==> src/rtl/apb_slave_regfile.sv <==
// APB3 completer: NUM_REGS word-spaced R/W registers with a fixed wait-state count
// and address-miss handling. Optional macro APB_SLV_ERR_EN makes misses complete
// with PSLVERR=1; without it PSLVERR stays 0 and misses complete silently.
module apb_slave_regfile #(
    parameter int unsigned       ADDR_W      = 32,
    parameter int unsigned       DATA_W      = 32,
    parameter int unsigned       NUM_REGS    = 16,
    parameter logic [ADDR_W-1:0] BASE_ADDR   = '0,
    parameter int unsigned       WAIT_STATES = 0
) (
    input  logic                         PCLK,
    input  logic                         PRESETn,
    input  logic                         PSEL,
    input  logic                         PENABLE,
    input  logic                         PWRITE,
    input  logic [ADDR_W-1:0]            PADDR,
    input  logic [DATA_W-1:0]            PWDATA,
    output logic [DATA_W-1:0]            PRDATA,
    output logic                         PREADY,
    output logic                         PSLVERR,
    output logic [NUM_REGS*DATA_W-1:0]   regs_o
);

    localparam int unsigned IDX_W = (NUM_REGS > 1) ? $clog2(NUM_REGS) : 1;
    localparam int unsigned CNT_W = 4;
    localparam logic [CNT_W-1:0] WAIT_CNT = CNT_W'(WAIT_STATES);

`ifdef APB_SLV_ERR_EN
    localparam bit ERR_EN = 1'b1;
`else
    localparam bit ERR_EN = 1'b0;
`endif

    typedef enum logic [1:0] {S_IDLE, S_WAIT, S_DONE} state_e;

    state_e             state_q, state_d;
    logic [CNT_W-1:0]   cnt_q, cnt_d;
    logic [IDX_W-1:0]   idx_q, idx_d;
    logic               write_q, write_d;
    logic               hit_q, hit_d;
    logic [DATA_W-1:0]  prdata_q, prdata_d;
    logic               pready_q, pready_d;
    logic               pslverr_q, pslverr_d;
    logic [DATA_W-1:0]  regs_q [NUM_REGS];

    logic [ADDR_W-1:0]  offset_c;
    logic               hit_c;
    logic [IDX_W-1:0]   idx_c;
    logic               commit_c;

    // Live address decode, only consumed at the setup edge
    assign offset_c = PADDR - BASE_ADDR;
    assign hit_c    = (PADDR >= BASE_ADDR) && (PADDR[1:0] == 2'b00) &&
                      ((offset_c >> 2) < ADDR_W'(NUM_REGS));
    assign idx_c    = IDX_W'(offset_c >> 2);

    // Write commits on the edge leaving DONE while the requester still holds the access phase
    assign commit_c = (state_q == S_DONE) && PSEL && PENABLE && write_q && hit_q;

    // Next-state and registered-output logic
    always_comb begin
        state_d   = state_q;
        cnt_d     = cnt_q;
        idx_d     = idx_q;
        write_d   = write_q;
        hit_d     = hit_q;
        prdata_d  = prdata_q;
        pready_d  = 1'b0;
        pslverr_d = 1'b0;
        case (state_q)
            S_IDLE: begin
                if (PSEL && !PENABLE) begin
                    idx_d   = idx_c;
                    write_d = PWRITE;
                    hit_d   = hit_c;
                    cnt_d   = WAIT_CNT;
                    state_d = (WAIT_STATES == 0) ? S_DONE : S_WAIT;
                end
            end
            S_WAIT: begin
                if (!PSEL) begin
                    cnt_d   = '0;
                    state_d = S_IDLE;
                end else begin
                    cnt_d = cnt_q - CNT_W'(1);
                    if (cnt_q == CNT_W'(1)) begin
                        state_d = S_DONE;
                    end
                end
            end
            S_DONE:  state_d = S_IDLE;
            default: state_d = S_IDLE;
        endcase
        // DONE lasts one cycle, so state_d==DONE only on the entering edge
        if (state_d == S_DONE) begin
            pready_d  = 1'b1;
            pslverr_d = ERR_EN && !hit_d;
            if (!write_d) begin
                prdata_d = hit_d ? regs_q[idx_d] : '0;
            end
        end
    end

    // Control and response registers
    always_ff @(posedge PCLK or negedge PRESETn) begin
        if (!PRESETn) begin
            state_q   <= S_IDLE;
            cnt_q     <= '0;
            idx_q     <= '0;
            write_q   <= 1'b0;
            hit_q     <= 1'b0;
            prdata_q  <= '0;
            pready_q  <= 1'b0;
            pslverr_q <= 1'b0;
        end else begin
            state_q   <= state_d;
            cnt_q     <= cnt_d;
            idx_q     <= idx_d;
            write_q   <= write_d;
            hit_q     <= hit_d;
            prdata_q  <= prdata_d;
            pready_q  <= pready_d;
            pslverr_q <= pslverr_d;
        end
    end

    // Register bank
    always_ff @(posedge PCLK or negedge PRESETn) begin
        if (!PRESETn) begin
            for (int unsigned i = 0; i < NUM_REGS; i++) begin
                regs_q[i] <= '0;
            end
        end else if (commit_c) begin
            regs_q[idx_q] <= PWDATA;
        end
    end

    for (genvar g = 0; g < NUM_REGS; g++) begin : g_flat
        assign regs_o[g*DATA_W +: DATA_W] = regs_q[g];
    end

    assign PRDATA  = prdata_q;
    assign PREADY  = pready_q;
    assign PSLVERR = pslverr_q;

endmodule

==> config.mk <==
export PLATFORM = asap7
export DESIGN_NAME = apb_slave_regfile
export DESIGN_NICKNAME = d
export VERILOG_FILES = /design/src/rtl/apb_slave_regfile.sv
export SDC_FILE = /design/constraint.sdc
export NUM_CORES = 1
export LEC_CHECK = 0
export ABC_AREA = 1
export BUFFER_PORTS_ARGS = -buffer_cell BUFx2_ASAP7_75t_R
export CAP_MARGIN = 5
export CORE_ASPECT_RATIO = 0.6
export CORE_UTILIZATION = 45
export CORNER = BC
export CTS_CLUSTER_DIAMETER = 8
export DETAILED_ROUTE_END_ITERATION = 7
export GPL_ROUTABILITY_DRIVEN = 0
export PLACE_DENSITY_LB_ADDON = 0.3
export SLEW_MARGIN = 20
export SYNTH_ARGS = -nofsm -noshare
export SYNTH_HDL_FRONTEND = slang
export SYNTH_SLANG_ARGS = --single-unit
export TNS_END_PERCENT = 20
==> constraint.sdc <==
# times in ps, capacitances in fF
create_clock -name PCLK -period 450 [get_ports PCLK]
set_input_delay 45 -clock PCLK [delete_from_list [all_inputs] [get_ports PCLK]]
set_output_delay 45 -clock PCLK [all_outputs]
set_load 10 [all_outputs]
==> results of run 1 <==
## cell type report
type	instances	area, um^2
clock buffer	42	12.1
timing repair buffer	714	57.3
multi-input combinational	2228	230
clock inverter	25	5.96
tap	236	6.88
sequential	556	211
tie	557	24.4
fill	5821	505
inverter	598	26.2
## logic make-up after synthesis
group	after synthesis	synth area share
flip-flops	556	0.432
other	2	0.000179
XOR/XNOR	2	0.000657
buffers and inverters	870	0.0981
AND/OR/NAND/NOR	1026	0.187
AO/OA/AOI/OAI	1200	0.283
## layout by cell type, fill, tap and decap left out, types with 8 or more instances in the layout
master,instances
AND3x1,10
AO21x1,68
AOI21x1,227
BUFx16f,37
BUFx2,618
BUFx3,57
BUFx6f,34
CKINVDCx6p67,8
DFFASRHQNx1,556
INVx1,595
NAND2x1,964
NAND2x2,18
NOR2x1,14
OAI21x1,898
TIEHIx1,556
## worst min-delay path, delay by kind of cell
family	cells	cell delay, ps
and+or+nand+nor	2	29
buffers and inverters	2	17
## flip-flops by register name, indices dropped and copies added, names as in the netlist
signal / cells
hit_q: 1
state_q: 1
regs_o: 512
PRDATA: 32
cnt_q: 4
idx_q: 4
write_q: 1
PREADY: 1
## per-stage QoR
stage / hold slack, ps / util / area [um^2] / instances / worst slack, ps
2_1_floorplan: 28.1 / - / 513 / 4211 / 195
3_3_place_gp: 49.5 / 0.513 / 554 / 4880 / 126
3_5_place_dp: 49.4 / 0.514 / 554 / 4881 / 122
4_1_cts: 0.720 / 0.531 / 572 / 4952 / 126
5_1_grt: 2.41 / 0.532 / 574 / 4956 / 86.0
6_report: 7.25 / 0.532 / 574 / 4956 / 78.4
## where the power goes
part           switching [W]  internal, W  total, W
logic               0.000603     0.000144  0.000748
registers         0.00000659      0.00103   0.00104
clock network       0.000824     0.000817   0.00164
total                0.00143      0.00199   0.00343
## repair_timing
item                                   in CTS  in global routing
hold buffers                                4                  0
setup buffers                               0                  0
endpoints found under the hold margin      67                  0
## metal layers
| metal | GRT usage | wire, um | vias up |
|---|---|---|---|
| M6 | 0 | 1 | 0 |
| M7 | 0 | 0 | - |
| M1 | - | - | 12900 |
| M4 | 0.0352 | 1500 | 519 |
| M3 | 0.292 | 7260 | 2762 |
| M2 | 0.298 | 4670 | 20800 |
| M5 | 0.0298 | 575 | 6 |
## synthesized netlist by cell type (2+ instances only)
cell	count	area, um^2
AND2x2	4	0.350
AND3x1	10	0.875
AO21x1	69	6.04
AO22x1	2	0.262
AOI21x1	227	26.5
BUFx2	168	12.2
BUFx3	93	8.14
BUFx4	2	0.204
BUFx4f	2	0.233
BUFx5	3	0.350
BUFx6f	4	0.583
DFFASRHQNx1	556	211
INVx1	597	26.1
NAND2x1	965	84.4
NAND2x2	17	2.48
NAND3x1	2	0.321
NOR2x1	17	1.49
NOR2x2	2	0.292
NOR3x1	2	0.321
OA21x2	2	0.204
OAI21x1	898	105
OR4x1	5	0.510
## path summary, 6_finish.rpt
| check | startpoint | endpoint | slack (ps) |
|---|---|---|---|
| worst max-delay path | PREADY | PRDATA[7] | 78 |
| worst min-delay path | PWRITE | write_q | 7 |
| worst max register to register | PREADY | PRDATA[7] | 78 |
| worst min register to register | PRDATA[30] | PRDATA[30] | 50 |
| max in group asynchronous | PRESETn | regs_o[446] | 308 |
| min in group asynchronous | PRESETn | regs_o[48] | 10 |
==> metrics.cfg, run 1 <==
[logic_synthesis]
synthCells = 3656
ys_ff_latch = 556
yosysWarnings = 1
synthFlopType = DFFASRHQNx1
ys_seq_area_frac = 0.432
syn_avg_cell_area_um2 = 0.134
ys_types = 31
synthArstFlopShare = 1.00
synth_area_um2 = 488

[critical_path]
cp-end-kind = flip-flop
cpMostUsedCell = OAI21x1
max_stage_delay_ps = 58
arrival_ps = 436
cp-start-kind = flip-flop
critPathMaxFanout = 73
path_depth = 11
cp_slowest_cell = DFFASRHQNx1
crit_type = flip-flop to flip-flop
path_delay_family = compound AO/OA/AOI/OAI gates
path_cells = INVx2 > NOR2x2 > AOI21x1 > BUFx24 > BUFx24 > OAI21x1 > AOI21x1 > OAI21x1 > NAND2x1 > OAI21x1 > OAI21x1
critPathBufInv = 3
required_ps = 514
reg2reg_depth = 11

[route]
drt-initial-drc-count = 630
route.final.wire_length_mm = 14.0
vias_per_cell = 7.45
route.detailed.wl_per_inst_um = 2.83
drcViolationCount = 0
firstDrtPassIters = 4
ant_nets = 0
vias = 36900

[clock_tree]
insertion_delay_ps = 77
path_clk_slew_ps = 15
htree_levels = 2
cts_buffers = 37
cts_root_buf = BUFx8
cts_resized = 0
cts_tree = done
cts_max_path_buffers = 3
cts.sink_count = 556

[placement]
dp_hpwl_mm = 10.4
io_buffers = 613

[finish]
drive_above_1_share = 0.174
num_antenna_cells = 0
area_growth_syn_to_layout_pct = 17.5
nets = 4761

[power]
peakVddDrop_v = 0.00363
p_total_w = 0.00343
p_per_area_nw_per_um2 = 5970
leakage_nw = 303

[status]
outcome = finished clean

[floorplan]
coreArea_um2 = 1080
rows = 94
die_y_um = 27.5
die_area_um2 = 1230
die_w_um = 44.5
num_io_pins = 615
initial_core_util = 0.453

[sta]
slew_viol_final = 0
clock.fmax_mhz = 2690
period_share = 0.826
fin_worst_skew_ps = 9.86
fin_crit_ps = 372
setup_viol = 0
rsz0062_at_grt = false
tightest_slew_ps = 313
hold_violations = 0
slew_headroom = 0.0219
setup_tns_ps = 0

[worst_hold_path]
hold_class = input pin to flip-flop
hold_depth = 4

[grt]
gr-total-overflow = 0
grt_pass1_wl_mm = 20.4
grt_pass1_vias = 32200
grt_max_degree = 129
grt_usage = 0.134

[job]
maxCapViolCount = 0

No activity file was read; power rests on OpenSTA's default activity.
==> inputs of run 2 (changes only) <==
==> constraint.sdc (replaced) <==
# times in ps, capacitances in fF
create_clock -name PCLK -period 310 [get_ports PCLK]
set_input_delay 31 -clock PCLK [delete_from_list [all_inputs] [get_ports PCLK]]
set_output_delay 31 -clock PCLK [all_outputs]
set_load 10 [all_outputs]
==> run 2 against run 1 <==
  * The run now ends with max-slew violations, negative setup slack unresolved
  * Clock-buffer cell count up 3
  * Non-clock buffer count up 88
  * Fmax down 7.5%
  * Sequential share of layout area down 0.65 points
  * Total power up 50%
  * Cell count up 1.8%
  * Clock power up 54%
  * Die area unchanged
  * Sequential cell count unchanged
  * Wire length about the same
  * First-iteration DRC count down 17%
  * Largest cell class unchanged
==> metrics.cfg, run 2 (synthesis results as in run 1) <==
[status]
outcome = complete, but fails checks
failed_checks = max-slew violations, negative setup slack

[grt]
gr-total-overflow = 0  ; unchanged
grt_usage = 0.134  ; -0.000389
grt_max_degree = 72  ; -44%
grt_pass1_wl_mm = 20.4  ; -0.29%
grt_pass1_vias = 32700  ; +1.8%

[critical_path]
cp-end-kind = flip-flop
cp_slowest_cell = BUFx4
arrival_ps = 466  ; +30 ps
path_cells = INVx2 > NOR2x2 > AOI21x1 > BUFx24 > BUFx4 > OAI21x1 > AOI21x1 > OAI21x1 > NAND2x1 > OAI21x1 > OAI21x1
crit_type = flip-flop to flip-flop
reg2reg_to = PRDATA[10]
reg2reg_from = PREADY
required_ps = 374  ; -140 ps
reg2reg_depth = 11  ; unchanged
rrSetupSlack_ps = -92  ; -170 ps
max_stage_delay_ps = 81  ; +23 ps
cp-start-kind = flip-flop
cpMostUsedCell = OAI21x1
critPathMaxFanout = 70  ; -4.1%

[power]
p_per_area_nw_per_um2 = 8810  ; +48%
peakVddDrop_v = 0.00587  ; +62%
leakage_nw = 316  ; +4.3%

[clock_tree]
htree_levels = 2  ; unchanged
insertion_delay_ps = 77  ; about the same
cts.sink_count = 556  ; unchanged
cts_tree = done
path_clk_slew_ps = 14  ; about the same
cts_max_path_buffers = 3  ; unchanged
cts_buffers = 38  ; +2.7%
cts_root_buf = BUFx8
cts_setup_buffers = 0  ; unchanged

[floorplan]
rows = 94  ; unchanged
die_y_um = 27.5  ; unchanged
initial_core_util = 0.453  ; unchanged
die_area_um2 = 1230  ; unchanged
die_w_um = 44.5  ; unchanged
num_io_pins = 615  ; unchanged
coreArea_um2 = 1080  ; unchanged

[sta]
fin_crit_ps = 402  ; +30.0 ps
tightest_slew_ps = 327  ; +13.7 ps
hold_violations = 0  ; unchanged
fin_worst_skew_ps = 9.31  ; -0.550 ps
slew_headroom = -0.0210  ; -0.0429
hold_ws_ps = 5.34  ; -1.91 ps
slew_viol_final = 4  ; +4
clock.fmax_mhz = 2490  ; -7.5%
setup_slack_ps = -91.6  ; -170 ps
period_share = 1.30  ; +0.470
setup_viol = 27  ; +27

[finish]
num_antenna_cells = 0  ; unchanged
largest_register_ffs = 512  ; unchanged
final_common_cell = NAND2x1
drive_above_1_share = 0.189  ; +0.0155
area_growth_syn_to_layout_pct = 19.6
final_cell_area_um2 = 584  ; +1.8%
fill_cells = 5847  ; +0.45%
nets = 4850  ; +1.9%
final_cell_mix = NAND2x1, OAI21x1, BUFx2, INVx1

[route]
drcViolationCount = 0  ; unchanged
wl_m2_mm = 4.67  ; about the same
m4_length_mm = 1.43  ; -5.3%
vias_per_cell = 7.42  ; -0.40%
route.final.wire_length_mm = 14.0  ; about the same
vias = 37500  ; +1.4%
wl_m3_mm = 7.39  ; +1.8%
drt-initial-drc-count = 522  ; -17%
route.detailed.wl_per_inst_um = 2.78  ; -1.8%
firstDrtPassIters = 4  ; unchanged
ant_nets = 0  ; unchanged

[placement]
io_buffers = 613  ; unchanged
placed_cell_area_um2 = 563  ; +1.6%
dp_hpwl_mm = 10.7  ; +3.3%

[job]
maxCapViolCount = 0  ; unchanged

[worst_hold_path]
hold_class = input pin to asynchronous set/reset pin

## run 2: cell count changes in the layout (fill, tap and decap cells not counted), moves of 3 or more
cell / previous run / this run
BUFx12f: 0 / 3
BUFx3: 57 / 104
BUFx2: 618 / 632
CKINVDCx8: 1 / 4
INVx5: 5 / 1
BUFx6f: 34 / 60
## run 2: per-stage QoR
| stage | util | setup WS, ps | instances | total power [W] | setup TNS [ps] |
|---|---|---|---|---|---|
| after detailed placement | 0.522 | 27.9 | 4958 | 0.00265 | 0 |
| after global placement | 0.522 | 30.9 | 4958 | 0.00265 | 0 |
| after CTS | 0.541 | 25.3 | 5045 | 0.00514 | 0 |
| after floorplan | - | 55.4 | 4211 | 0.00240 | 0 |
| after global routing | 0.541 | -81.3 | 5046 | 0.00528 | -1176 |
| final | 0.541 | -91.6 | 5046 | 0.00515 | -1367 |
## run 2: area by class of cell
type / instances / area [um^2] / share of cell area
multi-input cells: 2228 / 230 / 0.394
flip-flops and latches: 556 / 211 / 0.361
repair buffers: 802 / 66.1 / 0.113
inverters: 598 / 26.2 / 0.0449
tie cells: 557 / 24.4 / 0.0417
clock buffers: 45 / 13.0 / 0.0222
well taps: 236 / 6.88 / 0.0118
clock inverters: 24 / 6.62 / 0.0113
## run 2: what timing repair did
item / in CTS / in global routing
hold buffers: 18 / 0
resized for setup: 0 / 6
setup endpoints to repair: 0 / 16
hold endpoints to repair: 86 / 0
## run 2: worst max path at each step
stage	from	to	slack (ps)	cells past startpoint
6_report	PREADY	PRDATA[10]	-92	11
5_1_grt	PREADY	PRDATA[10]	-81	11
4_1_cts	state_q[0]	PRDATA[23]	25	10
3_5_place_dp	state_q[0]	PRDATA[24]	28	10
3_3_place_gp	state_q[0]	PRDATA[31]	31	11
2_1_floorplan	PREADY	PRDATA[11]	55	11
## run 2: worst max-delay path, delay by kind of cell (launching register included)
| kind | cells | cell delay [ps] |
|---|---|---|
| buffers and inverters | 3 | 124 |
| AOI/OAI and AO/OA | 6 | 79 |
| DFF | 1 | 57 |
| and+or+nand+nor | 2 | 27 |
## run 2: routing by layer
metal / up-vias / GRT usage
M7: - / 0
M6: 0 / 0
M5: 4 / 0.0278
M4: 529 / 0.0339
M3: 2575 / 0.296
M2: 21300 / 0.294
M1: 13000 / -
## run 2: where the power goes
part / switching (W) / internal, W
registers: 0.00000975 / 0.00150
logic: 0.000878 / 0.000244
clock network: 0.00124 / 0.00128
total: 0.00213 / 0.00302
